**config.mk**
```make
export PLATFORM = asap7
export DESIGN_NAME = hs_rx_word_aligner
export DESIGN_NICKNAME = d
export VERILOG_FILES = /design/src/rtl/mipi_rx_pkg.sv /design/src/rtl/hs_sync_matcher.sv /design/src/rtl/hs_rx_word_aligner.sv
export SDC_FILE = /design/constraint.sdc
export NUM_CORES = 1
export LEC_CHECK = 0
export ABC_AREA = 1
export BUFFER_PORTS_ARGS = -buffer_cell BUFx2_ASAP7_75t_R
export CAP_MARGIN = 20
export CORE_ASPECT_RATIO = 1.2
export CORE_MARGIN = 1
export CORE_UTILIZATION = 45
export CORNER = WC
export CTS_BUF_LIST = BUFx16f_ASAP7_75t_R
export DETAILED_ROUTE_END_ITERATION = 7
export PLACE_DENSITY_LB_ADDON = 0.3
export SLEW_MARGIN = 30
export SYNTH_ARGS = -nofsm -noshare
export SYNTH_HDL_FRONTEND = slang
export SYNTH_HIERARCHICAL = 1
export SYNTH_MINIMUM_KEEP_SIZE = 0
export SYNTH_SLANG_ARGS = --single-unit
export TNS_END_PERCENT = 50
```
**constraint.sdc**
```tcl
# times in ps, capacitances in fF
create_clock -name RxDDRClkHS -period 363 [get_ports RxDDRClkHS]
set_clock_uncertainty 5 [all_clocks]
set_input_delay 72.6 -clock RxDDRClkHS [delete_from_list [all_inputs] [get_ports RxDDRClkHS]]
set_output_delay 72.6 -clock RxDDRClkHS [all_outputs]
set_load 2 [all_outputs]
```
**src/rtl/mipi_rx_pkg.sv**
```systemverilog
// Shared types and constants for the D-PHY HS receive data lane.
// The package has no build options. RX_SOT_ERR_TOL_EN is used by hs_sync_matcher and hs_rx_word_aligner.
package mipi_rx_pkg;

  typedef enum logic [1:0] {
    IDLE     = 2'd0,
    HUNT     = 2'd1,
    ACTIVE   = 2'd2,
    WAIT_EOT = 2'd3
  } rx_state_e;

  localparam logic [7:0] SYNC_WORD_DEFAULT = 8'hB8;
  localparam int         BYTE_W            = 8;
  localparam int         PAIRS_PER_BYTE    = 4;
  localparam int         HIST_W            = BYTE_W + 2;

  function automatic logic [3:0] bit_count(input logic [BYTE_W-1:0] v);
    logic [3:0] n;
    n = '0;
    for (int i = 0; i < BYTE_W; i++) n = n + {3'b000, v[i]};
    return n;
  endfunction

endpackage

```
**src/rtl/hs_sync_matcher.sv**
```systemverilog
// Combinational compare of the shifted history against the HS sync byte at both bit offsets.
// Build option RX_SOT_ERR_TOL_EN adds the near0/near1 (one-bit-error) outputs; otherwise they are tied low.
module hs_sync_matcher
  import mipi_rx_pkg::*;
(
  input  logic [HIST_W-1:0] hist_n,
  input  logic [BYTE_W-1:0] sync_word,
  output logic              exact0,
  output logic              exact1,
  output logic              near0,
  output logic              near1
);

  assign exact0 = (hist_n[9:2] == sync_word);
  assign exact1 = (hist_n[8:1] == sync_word);

`ifdef RX_SOT_ERR_TOL_EN
  assign near0 = (bit_count(hist_n[9:2] ^ sync_word) == 4'd1);
  assign near1 = (bit_count(hist_n[8:1] ^ sync_word) == 4'd1);
`else
  assign near0 = 1'b0;
  assign near1 = 1'b0;
`endif

endmodule

```
**src/rtl/hs_rx_word_aligner.sv**
```systemverilog
// HS word aligner: hunts the sync byte in the bit-pair stream, locks alignment, assembles LSB-first bytes.
// Build option RX_SOT_ERR_TOL_EN accepts a one-bit-error sync and reports it on ErrSotHS.
//
// state    | meaning
// IDLE     | no burst; history and counters clear
// HUNT     | shifting pairs, looking for sync at either offset
// ACTIVE   | locked; one byte every PAIRS_PER_BYTE enabled pairs
// WAIT_EOT | sync timed out; ignore data until deff_en drops
module hs_rx_word_aligner
  import mipi_rx_pkg::*;
#(
  parameter logic [7:0] SYNC_WORD    = SYNC_WORD_DEFAULT,
  parameter int         SYNC_TIMEOUT = 32
) (
  input  logic              RxDDRClkHS,
  input  logic              RxRst,
  input  logic              deff_en,
  input  logic              parallel_B1,
  input  logic              parallel_B2,
  output logic [BYTE_W-1:0] RxDataHS,
  output logic              RxValidHS,
  output logic              RxActiveHS,
  output logic              RxSyncHS,
  output logic              ErrSotHS,
  output logic              ErrSotSyncHS
);

  rx_state_e         state, state_n;
  logic [HIST_W-1:0] hist, hist_d, hist_shift;
  logic              align1, align1_d;
  logic [1:0]        pair_cnt, pair_cnt_d;
  logic [7:0]        timeout_cnt, timeout_d;
  logic [BYTE_W-1:0] data_d;
  logic              valid_d, sync_d, err_sync_d;
  logic              exact0, exact1, near0, near1, lock;

  assign hist_shift = {parallel_B2, parallel_B1, hist[9:2]};

  hs_sync_matcher u_matcher (
    .hist_n    (hist_shift),
    .sync_word (SYNC_WORD),
    .exact0    (exact0),
    .exact1    (exact1),
    .near0     (near0),
    .near1     (near1)
  );

  assign lock = exact0 | exact1 | near0 | near1;

  always_comb begin
    state_n    = state;
    hist_d     = hist;
    align1_d   = align1;
    pair_cnt_d = pair_cnt;
    timeout_d  = timeout_cnt;
    data_d     = RxDataHS;
    valid_d    = 1'b0;
    sync_d     = 1'b0;
    err_sync_d = 1'b0;
    case (state)
      IDLE, HUNT: begin
        if (!deff_en) begin
          state_n    = IDLE;
          hist_d     = '0;
          pair_cnt_d = '0;
          timeout_d  = '0;
        end else begin
          hist_d    = hist_shift;
          timeout_d = timeout_cnt + 8'd1;
          state_n   = HUNT;
          if (lock) begin
            state_n    = ACTIVE;
            // priority: exact0, exact1, near0, near1
            align1_d   = !exact0 && (exact1 || !near0);
            pair_cnt_d = '0;
            sync_d     = 1'b1;
          end else if (timeout_d == 8'(SYNC_TIMEOUT)) begin
            state_n    = WAIT_EOT;
            err_sync_d = 1'b1;
          end
        end
      end
      ACTIVE: begin
        if (!deff_en) begin
          state_n    = IDLE;
          hist_d     = '0;
          pair_cnt_d = '0;
          timeout_d  = '0;
        end else begin
          hist_d     = hist_shift;
          pair_cnt_d = pair_cnt + 2'd1;
          if (pair_cnt == 2'(PAIRS_PER_BYTE - 1)) begin
            data_d  = align1 ? hist_shift[8:1] : hist_shift[9:2];
            valid_d = 1'b1;
          end
        end
      end
      WAIT_EOT: begin
        if (!deff_en) begin
          state_n    = IDLE;
          hist_d     = '0;
          pair_cnt_d = '0;
          timeout_d  = '0;
        end
      end
      default: state_n = IDLE;
    endcase
  end

  always_ff @(posedge RxDDRClkHS or negedge RxRst) begin
    if (!RxRst) begin
      state        <= IDLE;
      hist         <= '0;
      align1       <= 1'b0;
      pair_cnt     <= '0;
      timeout_cnt  <= '0;
      RxDataHS     <= '0;
      RxValidHS    <= 1'b0;
      RxSyncHS     <= 1'b0;
      ErrSotSyncHS <= 1'b0;
    end else begin
      state        <= state_n;
      hist         <= hist_d;
      align1       <= align1_d;
      pair_cnt     <= pair_cnt_d;
      timeout_cnt  <= timeout_d;
      RxDataHS     <= data_d;
      RxValidHS    <= valid_d;
      RxSyncHS     <= sync_d;
      ErrSotSyncHS <= err_sync_d;
    end
  end

  assign RxActiveHS = (state == ACTIVE);

`ifdef RX_SOT_ERR_TOL_EN
  logic err_sot_q;
  always_ff @(posedge RxDDRClkHS or negedge RxRst) begin
    if (!RxRst) err_sot_q <= 1'b0;
    else        err_sot_q <= sync_d && !exact0 && !exact1;
  end
  assign ErrSotHS = err_sot_q;
`else
  assign ErrSotHS = 1'b0;
`endif

endmodule

```
-- Word-level counts from Yosys, hierarchy flattened
Index checks and enable logic that the tools add are counted.
- logic and storage cells: 56
- bits in registers: 34
- bits of input ports: 5
- output and inout port bits: 13
- equal/unequal tests: 10
- add/sub/neg operators: 2
- bitwise gates (word level): 1
- multiplexer cells: 26
- reductions and logical operators: 8
- operators with widths (operator ; count):
    8-bit 2-to-1 mux ; 3
    10-bit 2-to-1 mux ; 2
    10-bit case mux with 2 select lines ; 1
    8-bit == test, second input constant ; 2
    8-bit case mux with 2 select lines ; 1
    2-bit 2-to-1 mux ; 7
    1-bit 2-to-1 mux ; 10
    8-bit by 1-bit adder with 8-bit output, second input constant ; 1
    8-bit by 6-bit == test with 1-bit output, second input constant ; 1
    2-bit == test, second input constant ; 3
    2-bit case mux with 3 select lines ; 1
    3-bit AND reduction ; 2
    2-bit != test, second input constant ; 2
    2-bit case mux with 2 select lines ; 1
    2-bit OR reduction ; 2
    3-bit != test, second input constant ; 1
    3-bit OR reduction ; 1
    2-bit by 1-bit adder with 2-bit output, second input constant ; 1
    2-bit by 1-bit == test with 1-bit output, second input constant ; 1
    2-bit zero test ; 1
    2-bit AND reduction ; 1
    1-bit zero test ; 1
    1-bit bitwise OR ; 1

-- Longest topological paths before layout
Gate-level depths: netlist of run 1.
- word-level depth: 6
- gate-level depth with buffers: 11
- gate-level depth less buffers: 11

-- Cells and area by module
The synthesis of run 1 kept the hierarchy.
- by module, submodules not included (module ; sequential area each (um^2) ; cells an instance ; area each (um^2) ; times used):
    hs_rx_word_aligner ; 12.131 ; 187 ; 25.807 ; 1
    hs_sync_matcher ; 0.000 ; 33 ; 3.980 ; 1

-- Worst setup path after synthesis of run 1
Ideal clock, no wire load.
- path type: register -> register
- start point: register hist[7]
- end point: register pair_cnt[0]
- stages on the path, launching flop included: 12
- setup time: 34.3 ps
- clock period less this slack: 406.7 ps
- slack: -43.7 ps
- buffers on the path: 0
- data required time: 323.7 ps
- arrival time: 367.3 ps
- path through: DFFASRHQNx1 -> INVx1 -> XOR2x2 -> NOR2x1 -> NAND2x1 -> NOR2x1 -> NOR2x1 -> NAND2x1 -> INVx1 -> AOI21x1 -> INVx2 -> OA21x2
- longest elaborated chain between the ends: 4
- elaborated cells between the ends (all ways): 5
- those cells by class: eq/ne: 3; bitwise: 1; reduce/logical: 1
- RTL lines (what ; RTL line ; RTL):
    start: declaration ; hs_rx_word_aligner.sv:29 ; logic [HIST_W-1:0] hist, hist_d, hist_shift;
    start signal: assignment ; hs_rx_word_aligner.sv:123 ; hist <= hist_d;
    8-bit == test ; hs_sync_matcher.sv:14 ; assign exact0 = (hist_n[9:2] == sync_word);
    via exact0 ; hs_rx_word_aligner.sv:35 ; logic exact0, exact1, near0, near1, lock;
    1-bit bitwise OR ; hs_rx_word_aligner.sv:48 ; assign lock = exact0 | exact1 | near0 | near1;
    3-bit != test (no source line) ; n/a ;
    2-bit AND reduction (no source line) ; n/a ;
    end signal: assignment ; hs_rx_word_aligner.sv:125 ; pair_cnt <= pair_cnt_d;
    end: declaration ; hs_rx_word_aligner.sv:31 ; logic [1:0] pair_cnt, pair_cnt_d;
The timed path passes the listed nets, and every way through them passes these cells.
A chain may end at the register's enable or synchronous reset.

-- Worst setup path in the final report of run 1
- start point: register hist[6]
- end point: register pair_cnt[0]
- longest elaborated chain between the ends: 4
- elaborated cells between the ends (all ways): 5
- those cells by class: eq/ne: 3; bitwise: 1; reduce/logical: 1
- RTL lines (what ; RTL line ; RTL):
    8-bit == test ; hs_sync_matcher.sv:15 ; assign exact1 = (hist_n[8:1] == sync_word);
    via exact1 ; hs_rx_word_aligner.sv:35 ;
    1-bit bitwise OR ; hs_rx_word_aligner.sv:48 ;
    3-bit != test (no source line) ; n/a ;
    2-bit AND reduction (no source line) ; n/a ;
The timed path passes the listed nets, and every way through them passes these cells.

==> reports/qor.csv, run 1 <==
stage;metric;value;unit
cts;clock_latency_reported_for_the_late_side_of_the_worst_skew_pair;54;ps
grt;overflow_left_after_global_routing;0;
floorplan;start_util;46.4;%
cts;cts_tree;done;
critical_path;endpoint_kind;flop;
place;detailedPlace.worstSlack;-47.3;ps
worst_hold_path;min-delay-path-class;input pin to async pin;
floorplan;pin_count;18;
job;max-cap-violations;0;
routing;detailedRoute.firstIterationViolations;14;
sta;fmaxAchievable;2450;MHz
power_and_ir_drop;p_per_area;6790;nW/um^2
sta;worst-slew-pin-transition;79.6;ps
place;place.gp.congestion;0.521;
status;violated_checks;negative setup slack;
logic_synthesis;syn_inst;217;
routing;drt_wl_total;427;um
place;detailed_place_hpwl;339;um
critical_path;timing.critical_path.fanout_max;3;
routing;drt_first_pass_iters;2;
final_layout;n_antenna_cell;0;
cts;clkSlewWorstSetupHoldPaths;14;ps
critical_path;worst_setup_path_start_kind;flop;
routing;wl_m4;28;um
critical_path;worst_path_max_delay_cell;DFFASRHQNx1_ASAP7_75t_R;
cts;number_of_buffers_added_by_the_clock_tree_synthesis_step;5;
final_layout;post-route-cell-area;37.7;um^2
routing;post_route_ant_nets;0;
sta;final.period_utilization;113;%
routing;viasPerCell;5.06;
critical_path;critical-path-max-stage-delay;90;ps
power_and_ir_drop;static_power_due_to_leakage;376;nW
logic_synthesis;ys.warnings.count;33;
critical_path;cp_data_required_time;380;ps
logic_synthesis;syn-cell-area;29.2;um^2
cts;cts-hold-fix-buffers;0;
critical_path;r2r_setup_slack;-46;ps
routing;wire_length_on_m3;216;um
final_layout;post_route_cells_drive_above_1_share;31.4;%
critical_path;timing.critical_path.max_delay_family;simple AND/OR/NAND/NOR gates;
cts;clockBufferDepth;2;
floorplan;core.rowCount;32;
critical_path;worst-endpoint-arrival;426;ps
routing;wl_per_cell;1.14;um
critical_path;critical-path-top-cell-by-count;NOR2x1_ASAP7_75t_R;
critical_path;critPathBufInv;3;
cts;cts_htree_levels;2;
final_layout;fin_nets;316;
floorplan;floorplan.die.height;10.8;um
sta;final_report_hold_violation_count;0;
floorplan;design.core.area;63.0;um^2
routing;detailroute.via_count;1903;
status;outcome;finished, violations left;
grt;number_of_global_route_vias_before_repair;1724;
sta;post-route-min-period;409;ps
sta;timing.hold.ws;12.6;ps
sta;grt_setup_unrepaired;yes;
sta;report.final.setup_viol;7;
grt;groute.usage.overall;5.61;%
critical_path;crit_type;flop to flop;
routing;routedLengthm2;163;um
power_and_ir_drop;vdd_drop_max;2.35;mV
floorplan;dieWidth;9.36;um
sta;maxSlewHeadroom;75.1;%
sta;final.setup.worst_slack;-45.9;ps
grt;largest_net_degree_at_the_start_of_global_routing;32;
place;buffer_ports.inserted;16;
cts;clock_sinks;31;
grt;grt_pass1_wl;720;um
sta;slew_viol_final;0;
cts;cts.root.buffer_cell;BUFx16f_ASAP7_75t_R;
place;placedInstanceArea;35.1;um^2
critical_path;timing.critical_path.cells;INVx2 -> XOR2x2 -> NOR2x1 -> NAND2x1 -> NOR2x1 -> NOR2x1 -> NAND2x1 -> INVx1 -> AOI21x1 -> INVx2 -> OA21x2;
final_layout;area_growth_syn_to_layout;29.1;%
routing;post-route-drc-count;0;
logic_synthesis;mapped_avg_cell_area;0.135;um^2
floorplan;full_die_area;101;um^2
## per-layer routing
metal / GRT usage (%) / share of wire, %
M7: 0 / 0
M6: 0 / 0
M5: 2.64 / 4.2
M4: 1.49 / 6.6
M3: 11.5 / 51
M2: 11.9 / 38
## registers in the layout (all words and copies together), names as in the netlist
| register | cells |
|---|---|
| timeout_cnt | 8 |
| align1 | 1 |
| pair_cnt | 2 |
| ErrSotSyncHS | 1 |
| RxSyncHS | 1 |
| state | 2 |
| hist | 7 |
| RxDataHS | 8 |
| RxValidHS | 1 |
## layout by cell type, fill, tap and decap left out, types with 3 or more instances in the layout
master and n:
INVx1_ASAP7_75t_R 28, AND3x1_ASAP7_75t_R 6, AOI21x1_ASAP7_75t_R 6, INVx2_ASAP7_75t_R 9, AO21x1_ASAP7_75t_R 18, BUFx16f_ASAP7_75t_R 5, XOR2x2_ASAP7_75t_R 16, BUFx2_ASAP7_75t_R 47
DFFASRHQNx1_ASAP7_75t_R 31, NAND3x1_ASAP7_75t_R 3, TIELOx1_ASAP7_75t_R 11, AO22x1_ASAP7_75t_R 7, AND2x2_ASAP7_75t_R 4, OA21x2_ASAP7_75t_R 3, TIEHIx1_ASAP7_75t_R 39, NAND2x1_ASAP7_75t_R 17
OAI21x1_ASAP7_75t_R 6, NOR2x1_ASAP7_75t_R 37
## path summary, 6_finish.rpt
check,startpoint,endpoint,cells past startpoint
max,hist[6],pair_cnt[0],11
min,RxRst,RxSyncHS,1
max reg2reg,hist[6],pair_cnt[0],11
min reg2reg,pair_cnt[1],pair_cnt[1],1
max in group asynchronous,RxRst,RxDataHS[2],2
min in group RxDDRClkHS,deff_en,pair_cnt[1],3
## where the power goes
part / internal [mW] / switching, mW
Clock: 0.0755 / 0.0345
Sequential: 0.0698 / 0.00583
Combinational: 0.0350 / 0.0353
Total: 0.180 / 0.0756
## repair_timing
item	CTS	global route
endpoints found under the setup margin	7	7
pin swaps	4	1
gates resized for setup	1	0
setup buffers	4	4
## area by class of cell
| cell class | count | area [um^2] |
|---|---|---|
| fill | 367 | 25.2 |
| multi-input combinational | 137 | 14.6 |
| sequential | 31 | 11.8 |
| timing repair buffer | 51 | 3.89 |
| tie | 50 | 2.19 |
| tap | 64 | 1.87 |
| inverter | 35 | 1.71 |
| clock buffer | 5 | 1.60 |
| clock inverter | 3 | 0.160 |
## metrics by stage
stage	power, mW	TNS (ps)	util, %	std cells
after detailed placement	0.146	-242	55.7	358
after global routing	0.264	-331	59.9	376
final	0.256	-228	59.9	376
after global placement	0.145	-218	55.7	358
after floorplan	0.130	-125	-	264
after CTS	0.256	-229	59.0	370
## worst register-to-register path: stages, from the launching register on
cell                     delay (ps)
DFFASRHQNx1_ASAP7_75t_R          90
INVx2_ASAP7_75t_R                24
XOR2x2_ASAP7_75t_R               53
NOR2x1_ASAP7_75t_R               17
NAND2x1_ASAP7_75t_R              22
NOR2x1_ASAP7_75t_R               22
NOR2x1_ASAP7_75t_R               29
NAND2x1_ASAP7_75t_R              21
INVx1_ASAP7_75t_R                21
AOI21x1_ASAP7_75t_R              24
INVx2_ASAP7_75t_R                17
OA21x2_ASAP7_75t_R               32
Note: power is estimated with default switching activity, not from simulation.
==> inputs of run 2 (changes only) <==
--- a/config.mk
+++ b/config.mk
@@ -10,7 +10,7 @@
 export CAP_MARGIN = 20
 export CORE_ASPECT_RATIO = 1.2
 export CORE_MARGIN = 1
-export CORE_UTILIZATION = 45
+export CORE_UTILIZATION = 35
 export CORNER = WC
 export CTS_BUF_LIST = BUFx16f_ASAP7_75t_R
 export DETAILED_ROUTE_END_ITERATION = 7
==> run 2 against run 1 <==
Setup slack lost 0.84 ps. Global-route usage shrank 1.1 points. Combinational power shrank 1%. Die area grew 23%. First-iteration DRC count grew 7.1%. The flow still finishes with violations (negative setup slack). Power shrank 0.83%. Wire length grew 1.6%. Largest cell class unchanged. Core utilization shrank 14 points.
==> reports/qor.csv, run 2 (same netlist as run 1, synthesis figures left out) <==
stage;metric;value;unit;change
status;outcome;finished, violations left;;
status;violated_checks;negative setup slack;;
sta;final.setup.worst_slack;-46.8;ps;-0.836 ps
routing;wire_length_on_m3;214;um;-0.93%
routing;viasPerCell;4.88;;-3.5%
power_and_ir_drop;vdd_drop_max;2.12;mV;-9.6%
grt;groute.usage.overall;4.55;%;-1.1 points
power_and_ir_drop;p_per_area;6820;nW/um^2;+0.41%
critical_path;timing.critical_path.fanout_max;3;;unchanged
routing;drt_first_pass_iters;3;;+1
power_and_ir_drop;switching_share;29.3;%;-0.17 points
critical_path;endpoint_kind;flop;;
cts;cts_tree;done;;
grt;number_of_global_route_vias_before_repair;1714;;-0.58%
place;buffer_ports.inserted;16;;unchanged
routing;topRoutingLayerUsed;M5;;
sta;fmaxAchievable;2440;MHz;-0.20%
routing;detailroute.via_count;1826;;-4.0%
cts;cts.root.buffer_cell;BUFx16f_ASAP7_75t_R;;
final_layout;post_route_cells_drive_above_1_share;29.5;%;-1.9 points
routing;post_route_ant_nets;0;;unchanged
grt;overflow_left_after_global_routing;0;;unchanged
sta;slew_viol_final;0;;unchanged
routing;post-route-drc-count;0;;unchanged
cts;clock_latency_reported_for_the_late_side_of_the_worst_skew_pair;54;ps;about the same
sta;report.final.setup_viol;7;;unchanged
final_layout;final_core_util;46.1;%;-14 points
sta;post-route-min-period;410;ps;+0.836 ps
cts;clock_sinks;31;;unchanged
cts;number_of_buffers_added_by_the_clock_tree_synthesis_step;5;;unchanged
final_layout;top_registers;RxDataHS (8), timeout_cnt (8), hist (7);;
critical_path;cp_data_required_time;380;ps;about the same
power_and_ir_drop;power.total;0.254;mW;-0.83%
sta;timing.hold.ws;17.7;ps;+5.07 ps
power_and_ir_drop;cellInternalPower;0.179;mW;-0.59%
critical_path;worst_path_max_delay_cell;DFFASRHQNx1_ASAP7_75t_R;;
floorplan;design.core.area;80.8;um^2;+28%
critical_path;crit_type;flop to flop;;
cts;clockBufferDepth;2;;unchanged
place;detailed_place_hpwl;345;um;+1.8%
sta;worst-slew-pin-transition;80.0;ps;+0.416 ps
critical_path;timing.critical_path.max_delay_family;simple AND/OR/NAND/NOR gates;;
sta;final_report_hold_violation_count;0;;unchanged
final_layout;fin_nets;307;;-2.8%
cts;cts_htree_levels;2;;unchanged
power_and_ir_drop;net_sw_power;0.0745;mW;-1.4%
floorplan;full_die_area;124;um^2;+23%
grt;largest_net_degree_at_the_start_of_global_routing;32;;unchanged
floorplan;start_util;36.2;%;-10 points
power_and_ir_drop;sequential_power_share;29.8;%;+0.3 points
final_layout;post-route-cell-area;37.3;um^2;-1.2%
power_and_ir_drop;static_power_due_to_leakage;359;nW;-4.4%
grt;grt_pass1_wl;741;um;+2.9%
critical_path;critical-path-top-cell-by-count;NOR2x1_ASAP7_75t_R;;
final_layout;layout_commonest_cell;TIEHIx1_ASAP7_75t_R;;
critical_path;timing.critical_path.cells;INVx2 -> XOR2x2 -> NOR2x1 -> NAND2x1 -> NOR2x1 -> NOR2x1 -> NAND2x1 -> INVx1 -> AOI21x1 -> INVx2 -> OA21x2;;
job;max-cap-violations;0;;unchanged
critical_path;critical-path-max-stage-delay;90;ps;about the same
routing;routedLengthm2;179;um;+9.8%
routing;wl_per_cell;1.16;um;+2.2%
final_layout;area_growth_syn_to_layout;27.5;%;
place;place.gp.congestion;0.525;;+0.90%
routing;wl_m4;22;um;-21%
place;placedInstanceArea;35.2;um^2;+0.25%
critical_path;r2r_setup_slack;-47;ps;about the same
routing;detailedRoute.firstIterationViolations;15;;+1
cts;clkSlewWorstSetupHoldPaths;14;ps;about the same
sta;final.period_utilization;113;%;+0.23 points
floorplan;floorplan.die.height;12.0;um;+11%
sta;maxSlewHeadroom;75.0;%;-0.13 points
sta;grt_setup_unrepaired;yes;;
routing;drt_wl_total;434;um;+1.6%
critical_path;worst-endpoint-arrival;427;ps;about the same
critical_path;critPathBufInv;3;;unchanged
floorplan;dieWidth;10.3;um;+11%
power_and_ir_drop;share_clk_of_total_power;42.9;%;about the same
final_layout;n_antenna_cell;0;;unchanged
critical_path;worst_setup_path_start_kind;flop;;
worst_hold_path;min-delay-path-class;input pin to async pin;;
final_layout;mostFrequentLayoutCells;39 x TIEHIx1_ASAP7_75t_R, 38 x BUFx2_ASAP7_75t_R, 37 x NOR2x1_ASAP7_75t_R;;
floorplan;core.rowCount;36;;+13%
floorplan;pin_count;18;;unchanged
power_and_ir_drop;power.share.combinational;27.4;%;about the same
==> run 2: worst paths after layout <==
kind	start	to	cells after the start
max in group asynchronous	RxRst	RxDataHS[2]	2
hold / removal	RxRst	timeout_cnt[1]	1
min in group RxDDRClkHS	deff_en	pair_cnt[1]	3
setup / recovery	hist[9]	pair_cnt[0]	11
setup reg to reg	hist[9]	pair_cnt[0]	11
hold reg to reg	pair_cnt[1]	pair_cnt[1]	1
==> run 2: per-layer routing <==
metal | vias to the layer above | GRT usage, %
M5 | 0 | 2.02
M1 | 786 | -
M3 | 57 | 9.19
M7 | - | 0
M4 | 15 | 1.25
M6 | 0 | 0
M2 | 968 | 9.80
==> run 2: metrics by stage <==
stage | TNS (ps) | instances | setup slack (ps)
after floorplan | -125 | 264 | -35.4
after global placement | -230 | 364 | -44.1
after detailed placement | -255 | 364 | -49.0
after CTS | -254 | 371 | -50.8
after global routing | -352 | 374 | -63.4
final | -237 | 374 | -46.8
==> run 2: final cells by class <==
cell class,instances,area [um^2]
Fill cell,437,43.6
Timing Repair Buffer,42,3.24
Inverter,35,1.71
Clock inverter,2,0.117
Multi-Input combinational cell,137,14.6
Sequential cell,31,11.8
Tie cell,50,2.19
Clock buffer,5,1.60
Tap cell,72,2.10
==> run 2: timing repair <==
item | in CTS | in global routing
gates resized for setup | 0 | 1
hold buffers | 0 | 0
endpoints found under the setup margin | 7 | 7
setup buffers | 0 | 1
endpoints found under the hold margin | 0 | 0
pin swaps | 7 | 7
==> run 2: power groups by stage <==
stage	combinational (mW)	clock, mW	sequential, mW
floorplan	0.0538	0	0.0758
global route	0.0741	0.112	0.0762
finish	0.0696	0.109	0.0756
global placement	0.0689	0	0.0763
CTS	0.0693	0.110	0.0757
detailed placement	0.0691	0	0.0765
